$ cat src/rtl/i281_trace_tx.sv
// i281_trace_tx: snapshots i281 CPU state at each instruction fetch and streams it as byte frames.
//   Ports:
//     clock              - sole clock, rising edge
//     reset              - synchronous, active-low
//     run                - capture enable
//     instruction[4:0]   - decoded opcode
//     state[5:0]         - control-FSM state; entry into IF_STATE triggers a capture
//     reg_a..reg_d[7:0]  - register file contents
//     flags[3:0]         - flag register
//     tx_data[7:0]       - current frame byte
//     tx_valid           - tx_data valid
//     tx_ready           - consumer accepts the byte
//     tx_last            - final (checksum) byte of a frame
//     drop_count[7:0]    - saturating count of snapshots lost to a full FIFO
//   Frame: A5, [seq], instr, state, A, B, C, D, flags, XOR checksum (all bytes after A5).
//   Optional feature: define TRACE_SEQ_EN to insert an 8-bit sequence byte after A5.
module i281_trace_tx #(
  parameter int         FIFO_DEPTH = 4,
  parameter logic [5:0] IF_STATE   = 6'd0
) (
  input  logic       clock,
  input  logic       reset,
  input  logic       run,
  input  logic [4:0] instruction,
  input  logic [5:0] state,
  input  logic [7:0] reg_a,
  input  logic [7:0] reg_b,
  input  logic [7:0] reg_c,
  input  logic [7:0] reg_d,
  input  logic [3:0] flags,
  output logic [7:0] tx_data,
  output logic       tx_valid,
  input  logic       tx_ready,
  output logic       tx_last,
  output logic [7:0] drop_count
);
  localparam int AW = $clog2(FIFO_DEPTH);
`ifdef TRACE_SEQ_EN
  localparam int FLEN = 10;
`else
  localparam int FLEN = 9;
`endif
  localparam int NB = FLEN - 2;
  localparam logic [3:0] LAST = 4'(FLEN - 1);

  typedef struct packed {
`ifdef TRACE_SEQ_EN
    logic [7:0] seq;
`endif
    logic [4:0] ins;
    logic [5:0] st;
    logic [7:0] a;
    logic [7:0] b;
    logic [7:0] c;
    logic [7:0] d;
    logic [3:0] fl;
  } snap_t;

  typedef enum logic {IDLE, SEND} tx_state_t;

  snap_t         mem_q [FIFO_DEPTH];
  snap_t         wr_snap, head;
  logic [AW-1:0] wr_q, wr_d, rd_q, rd_d;
  logic [AW:0]   cnt_q, cnt_d;
  logic [5:0]    prev_q;
  logic [7:0]    drop_q, drop_d;
  tx_state_t     st_q, st_d;
  logic [3:0]    idx_q, idx_d;
  logic          trig, full, accept, pop, push;
  logic [NB*8-1:0] body;
  logic [7:0]    chk, byte_sel;

  // One trigger per instruction: only the edge that enters IF_STATE counts.
  assign trig   = run && state == IF_STATE && prev_q != IF_STATE;
  assign full   = cnt_q == (AW+1)'(FIFO_DEPTH);
  assign accept = tx_valid && tx_ready;
  assign pop    = accept && tx_last;
  // A slot freed by the head frame's final byte in the same cycle is reusable.
  assign push   = trig && (!full || pop);

`ifdef TRACE_SEQ_EN
  logic [7:0] seq_q;
  // Counts every trigger, including dropped ones, so gaps reveal lost frames.
  always_ff @(posedge clock) begin
    if (!reset) seq_q <= '0;
    else if (trig) seq_q <= seq_q + 8'd1;
  end
`endif

  always_comb begin
`ifdef TRACE_SEQ_EN
    wr_snap.seq = seq_q;
`endif
    wr_snap.ins = instruction;
    wr_snap.st  = state;
    wr_snap.a   = reg_a;
    wr_snap.b   = reg_b;
    wr_snap.c   = reg_c;
    wr_snap.d   = reg_d;
    wr_snap.fl  = flags;
  end

  always_comb begin
    wr_d   = push ? wr_q + AW'(1) : wr_q;
    rd_d   = pop ? rd_q + AW'(1) : rd_q;
    cnt_d  = cnt_q + (AW+1)'(push) - (AW+1)'(pop);
    drop_d = (trig && !push && drop_q != 8'hFF) ? drop_q + 8'd1 : drop_q;
    st_d   = st_q;
    idx_d  = idx_q;
    if (st_q == IDLE) begin
      // Entering SEND on the push edge itself gives tx_valid the cycle after capture.
      st_d  = cnt_d != '0 ? SEND : IDLE;
      idx_d = 4'd0;
    end else if (accept) begin
      idx_d = tx_last ? 4'd0 : idx_q + 4'd1;
      st_d  = (tx_last && cnt_d == '0) ? IDLE : SEND;
    end
  end

  always_ff @(posedge clock) begin
    if (!reset) begin
      st_q   <= IDLE;
      idx_q  <= 4'd0;
      wr_q   <= '0;
      rd_q   <= '0;
      cnt_q  <= '0;
      drop_q <= '0;
      prev_q <= IF_STATE;
    end else begin
      st_q   <= st_d;
      idx_q  <= idx_d;
      wr_q   <= wr_d;
      rd_q   <= rd_d;
      cnt_q  <= cnt_d;
      drop_q <= drop_d;
      prev_q <= state;
    end
  end

  always_ff @(posedge clock) begin
    if (push) mem_q[wr_q] <= wr_snap;
  end

  assign head = mem_q[rd_q];

  always_comb begin
`ifdef TRACE_SEQ_EN
    body = {head.seq, 3'b0, head.ins, 2'b0, head.st, head.a, head.b, head.c, head.d, 4'b0, head.fl};
`else
    body = {3'b0, head.ins, 2'b0, head.st, head.a, head.b, head.c, head.d, 4'b0, head.fl};
`endif
    chk = 8'h00;
    for (int k = 0; k < NB; k++) chk ^= body[k*8 +: 8];
    byte_sel = 8'h00;
    for (int k = 0; k < NB; k++) if (idx_q == 4'(k + 1)) byte_sel = body[(NB-1-k)*8 +: 8];
    tx_data = !tx_valid ? 8'h00 : idx_q == 4'd0 ? 8'hA5 : idx_q == LAST ? chk : byte_sel;
  end

  // Gated by reset so outputs read idle for the whole time reset is held.
  assign tx_valid   = reset && st_q == SEND;
  assign tx_last    = tx_valid && idx_q == LAST;
  assign drop_count = drop_q;
endmodule

$ cat config.mk
export PLATFORM = asap7
export DESIGN_NAME = i281_trace_tx
export DESIGN_NICKNAME = d
export VERILOG_FILES = /design/src/rtl/i281_trace_tx.sv
export SDC_FILE = /design/constraint.sdc
export NUM_CORES = 1
export LEC_CHECK = 0
export ABC_AREA = 1
export BUFFER_PORTS_ARGS = -buffer_cell BUFx2_ASAP7_75t_R
export CORE_ASPECT_RATIO = 2
export CORE_MARGIN = 1.5
export CORE_UTILIZATION = 40
export CORNER = TC
export CTS_CLUSTER_DIAMETER = 5
export DETAILED_ROUTE_END_ITERATION = 10
export GPL_TIMING_DRIVEN = 0
export SLEW_MARGIN = 10
export SYNTH_ARGS = -nofsm -noshare
export SYNTH_HDL_FRONTEND = slang
export SYNTH_SLANG_ARGS = --single-unit
$ cat constraint.sdc
# times in ps, capacitances in fF
create_clock -name clock -period 513 [get_ports clock]
set_input_delay 102.6 -clock clock [delete_from_list [all_inputs] [get_ports clock]]
set_output_delay 102.6 -clock clock [all_outputs]
set_load 0.5 [all_outputs]
Word-level counts from Yosys, hierarchy flattened
Memories as Yosys holds them, arrays and structs flattened. A register that Yosys moved wholly into a read port is not among the register bits. Cells that the tools add are included.

Add/subtract/negate cells: 6. Equal/unequal tests: 10. Mux-type cells: 19. Bitwise logic cells: 6. Reductions and logical operators: 19.

Operator list (count): 2-to-1 mux 8 bit (9); XOR 8 bit (3); == test 4 x 3 -> 1 bit (second input constant) (4); logical AND 1 bit (10); adder 8 x 1 -> 8 bit (second input constant) (1); == test 4 x 2 -> 1 bit (second input constant) (2); inequality test 8 bit (second input constant) (1); XOR 4 x 8 -> 8 bit (1); XOR 8 x 5 -> 8 bit (1); XOR 8 x 6 -> 8 bit (1); logical NOT 6 bit (1); 2-to-1 mux 1 bit (6); nonzero test 6 bit (1); 2-to-1 mux 5 bit (1); adder 2 x 1 -> 2 bit (second input constant) (2); adder 4 x 1 -> 4 bit (second input constant) (1); == test 4 x 1 -> 1 bit (second input constant) (1); == test 4 bit (second input constant) (1); logical NOT 4 bit (1); 2-to-1 mux 2 bit (2); 2-to-1 mux 4 bit (1); adder 3 x 1 -> 3 bit (1); == test 3 bit (second input constant) (1); logical NOT 3 bit (1); 5 further kinds (6).

Register bits: 26. Bits in writable memories: 188. Input port bits: 51. Memories: 1.

Memory list: mem_q (depth 4, width 47, read ports 1, clocked after Yosys merged registers in 1, write ports 1, line 61) `snap_t mem_q [FIFO_DEPTH];`.

Longest topological paths before layout
Gate-level depths: netlist (run 1).

Word-level depth: 12. Gate-level depth with buffers: 13.

Worst setup path before layout (run 1)
Ideal clock, no wire load.

Kind: register -> output. Start: register with a tool-made name. End: output port tx_data[5]. Arrival time: 292.1 ps. Data required time: 410.4 ps. Path slack: 118.3 ps. Stages on the path, launching flop included: 12. Path buffers: 2. Cell sequence: DFFHQNx1 INVx1 BUFx2 BUFx2 OAI21x1 NOR2x1 NOR2x1 XOR2x2 NOR2x1 NOR3x1 OAI21x1 NAND2x1.

RTL lines: to (decl) (line 31) `output logic [7:0] tx_data,`.

==> flow_summary.ini, run 1 <==
[drt]
drt-total-wl_um = 4330
avgViaCountPerCell = 7.051
antenna_left = 0
drt-pass1-iter-count = 5
vias = 10970
wl_m2_um = 1448
m3WireLength_um = 2417
drc_errors = 0
first_iter_violations = 161
wl_m4_um = 307
post_drt_wl_per_cell_um = 2.783

[synth]
yosys.area.top_type_share_pct = 39.97
synth_area_leaders = DFFHQNx1 40%, NOR2x1 16%, AO21x1 9.2%
ys_top_cells_by_count = 281 x NOR2x1, 216 x DFFHQNx1, 165 x AO21x1
seq_area_frac_synth_pct = 39.97
yosysWarnings = 1
synth_cell_types = 31
synth_comb_area_leader = simple AND/OR/NAND/NOR gates
synthAdderAreaFrac_pct = 0.1295
synthXorXnorAreaFrac_pct = 3.359
synth-compound-area-share_pct = 24.69
yosys.area_share.simple_pct = 26.60
syn_avg_cell_area_um2 = 0.1301
syn-num-nets = 1263
synth_top_area_cell = DFFHQNx1
synth_async_sr_flop_share_pct = 0
synthFlopType = DFFHQNx1
synth.most_common_cell = NOR2x1
ys_seq_elements = 216
synthCells = 1211
netlist_area_um2 = 157.6

[pwr]
peakVddDrop_v = 0.003966
leakage_uw = 0.1950
switchingPower_uw = 371.4
total_power_uw = 1406
powerDensity_mw_per_mm2 = 7518
switching_share_pct = 26.42
p_comb_share_pct = 15.6
pwr-share-seq_pct = 39.7
pwr-share-clk_pct = 44.7
internal-power_uw = 1034

[floorplan]
num_rows = 103
die_width_um = 17.03
die_h_um = 31.07
ioPinCount = 69
fp.coreArea_um2 = 389.0
die_area_um2 = 529.2
initial_core_util_pct = 40.51

[sta]
period_share_pct = 100.2
finalClockSkew_ps = 10.48
drv_slew = 0
fin_hold_ws_ps = 31.58
slew_headroom_pct = 68.96
hold_violations = 0
period_minus_slack_ps = 514.2
fmax_ghz = 1.945
finalWorstSetupSlack_ps = -1.190
worstMarginPinSlew_ps = 99.34
finalSetupViolCount = 1
grt_setup_unrepaired = yes

[clock_network]
path_clk_slew_ps = 14
h-tree-depth = 1
cts_max_path_buffers = 3
clockRootBuffer = BUFx8
cts.sinks = 216
clock_latency_ps = 95
postCtsHoldBufs = 0
tritoncts = built
cts_buffers = 23

[critical_path]
reg2reg_to = st_q
end_kind = output port
startpoint_type = flop
r2r_cells = 10
crit_fanout = 10
rrSetupSlack_ps = 147
critPathArrivalTime_ps = 412
timing.rr.start = idx_q[1]
criticalPathCategory = flop to output port
crit_required_ps = 410

[final_layout]
stdcell_area_um2 = 187.0
area_growth_pct = 18.66
drive_above_1_share_pct = 26.59
num_antenna_cells = 0
layout.cells.non_filler = 1556
final_nets = 1385

[placed_design]
placed_cells = 1484
gp_congestion = 0.5671
placed_cell_area_um2 = 168.5
io_buffers = 67
hpwl_um = 3080

[grt]
grt_pass1_vias = 10360
grt_max_degree = 18
grtUsageTotal_pct = 9.850
overflow = 0
grt_pass1_wl_um = 6238

[hold_path]
hold_path.startpoint = state[1]
worstHoldEndpoint = prev_q[1]
hold_depth = 2
hp-class = input pin to flop

[outcome]
violations = setup timing
status = finished, violations left

[run]
drv_cap = 0
layout make-up:
type,instances,area (µm²)
Fill cell,2005,202.0
Multi-Input combinational cell,872,87.32
Sequential cell,216,62.99
Clock buffer,29,8.690
Buffer,73,8.631
Timing Repair Buffer,97,8.398
Tap cell,206,6.007
Clock inverter,13,2.581
Inverter,50,2.377
logic make-up (layout without fill, tap and decap cells):
kind of cell / count (synthesis) / in the layout
compound gates: 371 / 371
xor+xnor: 33 / 33
fa+ha+maj: 1 / 1
buf+inv: 123 / 262
flops: 216 / 216
simple gates: 467 / 467
power by group through the flow:
stage | clock (µW) | combinational (µW) | sequential, µW
floorplan | 0 | 175 | 569
global placement | 0 | 204 | 570
detailed placement | 0 | 205 | 571
CTS | 631 | 218 | 558
global route | 649 | 229 | 558
finish | 628 | 220 | 558
layout by cell type (no fill, tap or decap), types with 2 or more instances in the layout:
cell	synthesis	final
NOR2x1	281	264
DFFHQNx1	216	216
AO21x1	165	165
OAI21x1	123	123
NAND2x1	95	95
BUFx2	46	86
BUFx3	20	52
INVx1	49	43
AND2x2	39	39
AOI21x1	29	29
XOR2x2	27	27
OA21x2	24	24
NOR2x2	3	20
BUFx16f	0	20
OR2x2	16	16
BUFx6f	4	15
OAI22x1	15	15
BUFx12f	0	14
AND3x1	11	11
OR3x1	9	9
AOI22x1	9	9
XNOR2x2	6	6
NAND3x1	6	6
BUFx4f	3	5
INVx2	0	5
AND2x4	3	3
NOR3x1	3	3
OA211x2	3	3
BUFx8	0	3
INVx3	0	3
BUFx24	0	3
INVx6	0	2
INVx8	0	2
INVx5	0	2
CKINVDCx6p67	0	2
flip-flops by register name (all words and copies together) (netlist names), named ones only:
signal / count
mem_q: 188
prev_q: 6
cnt_q: 3
idx_q: 4
wr_q: 2
drop_count: 8
rd_q: 2
st_q: 1
what timing repair did:
item | CTS | global route
resized for setup | 108 | 13
pin swaps | 24 | 17
cloned | 6 | 1
setup buffers | 21 | 2
endpoints found under the setup margin | 8 | 8
how the worst max path moves through the flow:
stage | slack, ps | end
after floorplan | 118 | tx_data[5]
after global placement | 35 | tx_data[5]
after detailed placement | 31 | tx_data[5]
after CTS | -0.3 | tx_data[6]
after global routing | -15 | tx_data[5]
final | -1 | tx_data[0]
per-stage QoR:
stage                     util (%)  TNS [ps]  worst slack [ps]
final                        48.08    -1.190            -1.190
after global routing         48.08    -100.8            -14.78
after CTS                    47.89   -0.5898           -0.3277
after detailed placement     43.31         0             31.46
after global placement       43.31         0             34.85
after floorplan                  -         0             118.3
metal layers:
metal	track usage, %	part of all wire [%]	vias up
M1	-	-	4197
M2	19.03	33	6195
M3	23.37	56	477
M4	2.053	7.1	101
M5	2.575	3.6	2
M6	0	0	0
M7	0	0	-
worst max-delay path, cell delays in order (launching register included):
cell	delay, ps
DFFHQNx1	60
BUFx6f	31
BUFx12f	30
OAI21x1	14
NOR2x1	16
AOI21x1	22
XOR2x2	32
XOR2x2	35
AND2x2	21
OAI21x1	13
BUFx3	21
Power figures use the tool's default switching activity.
==> inputs of run 2 (changes only) <==
--- a/config.mk
+++ b/config.mk
@@ -9,7 +9,7 @@
 export BUFFER_PORTS_ARGS = -buffer_cell BUFx2_ASAP7_75t_R
 export CORE_ASPECT_RATIO = 2
 export CORE_MARGIN = 1.5
-export CORE_UTILIZATION = 40
+export CORE_UTILIZATION = 30
 export CORNER = TC
 export CTS_CLUSTER_DIAMETER = 5
 export DETAILED_ROUTE_END_ITERATION = 10
==> flow_summary.ini, run 2 (synthesis gave the netlist of run 1 again) <==
[final_layout]
stdcell_area_um2 = 187.9
mostFrequentLayoutCells = 263 x NOR2x1, 216 x DFFHQNx1, 165 x AO21x1
num_antenna_cells = 0
area_growth_pct = 19.24
layout_commonest_cell = NOR2x1
drive_above_1_share_pct = 26.86
final_nets = 1391
regMostFlops = mem_q
largest_reg_flops = 188

[hold_path]
hp-class = input pin to flop
hold_depth = 2

[floorplan]
die_area_um2 = 680.0
ioPinCount = 69
fp.coreArea_um2 = 518.8
die_width_um = 19.21
num_rows = 119
initial_core_util_pct = 30.38
die_h_um = 35.41

[run]
drv_cap = 0

[drt]
drt-pass1-iter-count = 4
antenna_left = 0
drt-total-wl_um = 4413
vias = 10830
drc_errors = 0
first_iter_violations = 96
post_drt_wl_per_cell_um = 2.770
avgViaCountPerCell = 6.795

[sta]
finalClockSkew_ps = 10.84
hold_violations = 0
drv_slew = 0
period_minus_slack_ps = 512.1
finalSetupViolCount = 0
worstMarginPinSlew_ps = 105.7
slew_headroom_pct = 66.97
grt_setup_unrepaired = yes
fmax_ghz = 1.953
period_share_pct = 99.82

[clock_network]
clock_latency_ps = 94
clockRootBuffer = BUFx8
tritoncts = built
cts.sinks = 216
path_clk_slew_ps = 14
cts_buffers = 22
cts_max_path_buffers = 3
h-tree-depth = 1
postCtsHoldBufs = 0

[pwr]
total_power_uw = 1368
leakage_uw = 0.1936
peakVddDrop_v = 0.004355
powerDensity_mw_per_mm2 = 7282

[placed_design]
io_buffers = 67
gp_congestion = 0.5820
hpwl_um = 3277
placed_cell_area_um2 = 169.4

[critical_path]
reg2reg_to = mem_q[0][43]
r2r_cells = 8
startpoint_type = flop
timing.rr.start = idx_q[1]
cp-endpoint = tx_data[5]
critPathArrivalTime_ps = 409
crit_required_ps = 410
crit_fanout = 6
criticalPathCategory = flop to output port
end_kind = output port
rrSetupSlack_ps = 149

[grt]
grt_max_degree = 20
grtUsageTotal_pct = 7.522
overflow = 0
grt_pass1_wl_um = 6195
grt_pass1_vias = 10130

[outcome]
status = finished clean
==> run 2: cell types whose count changed in the layout (fill, tap and decap cells not counted), sizes merged <==
cell	change
CKINVDC	+3
BUF	+2
==> run 2: worst min-delay path by stage <==
stage / from / to / slack [ps]
floorplan: mem_q[2][1] / mem_q[2][1] / 50
global placement: mem_q[2][3] / mem_q[2][3] / 51
detailed placement: mem_q[2][1] / mem_q[2][1] / 51
CTS: state[1] / prev_q[1] / 29
global route: state[1] / prev_q[1] / 28
finish: state[1] / prev_q[1] / 31
==> run 2: what timing repair did <==
item,CTS,global route
cloned,3,3
pin swaps,9,36
setup buffers,12,19
resized for setup,81,33
endpoints found under the setup margin,8,8
==> run 2: critical path: stages (launching register included) <==
cell      delay (ps)
DFFHQNx1          52
BUFx6f            26
INVx6             12
BUFx12f           19
BUFx12f           18
NOR2x2            15
NOR2x1            15
NOR2x1            22
XOR2x2            44
NOR2x1            14
NOR3x1            15
OAI21x1           13
NAND2x1           19
BUFx3             20
==> run 2: layout make-up <==
cell class	instances	area (µm²)
fill	2463	330.9
multi-input combinational	872	87.38
sequential	216	62.99
timing repair buffer	104	8.675
buffer	73	8.573
clock buffer	24	7.261
tap	238	6.940
clock inverter	16	3.718
inverter	50	2.362
==> run 2: power breakdown <==
part	internal, µW	switching [µW]
registers	537	20.4
clock network	328	260
logic	120	102
==> run 2: layer usage <==
layer,vias up,wire (µm),track usage (%)
M7,-,0,0
M6,0,0,0
M5,0,176,2.178
M4,107,257,1.544
M3,454,2518,18.29
M2,6056,1460,13.79
M1,4208,-,-
==> run 2: metrics by stage <==
step / hold WS (ps) / setup WS [ps] / TNS (ps) / cells / utilization, %
global route: 28.11 / -14.83 / -61.23 / 1593 / 36.22
CTS: 28.59 / -0.6516 / -0.6516 / 1571 / 35.56
floorplan: 49.66 / 118.3 / 0 / 1211 / -
finish: 31.07 / 0.9359 / 0 / 1593 / 36.22
detailed placement: 51.30 / 29.95 / 0 / 1516 / 32.66
global placement: 50.84 / 32.24 / 0 / 1516 / 32.66
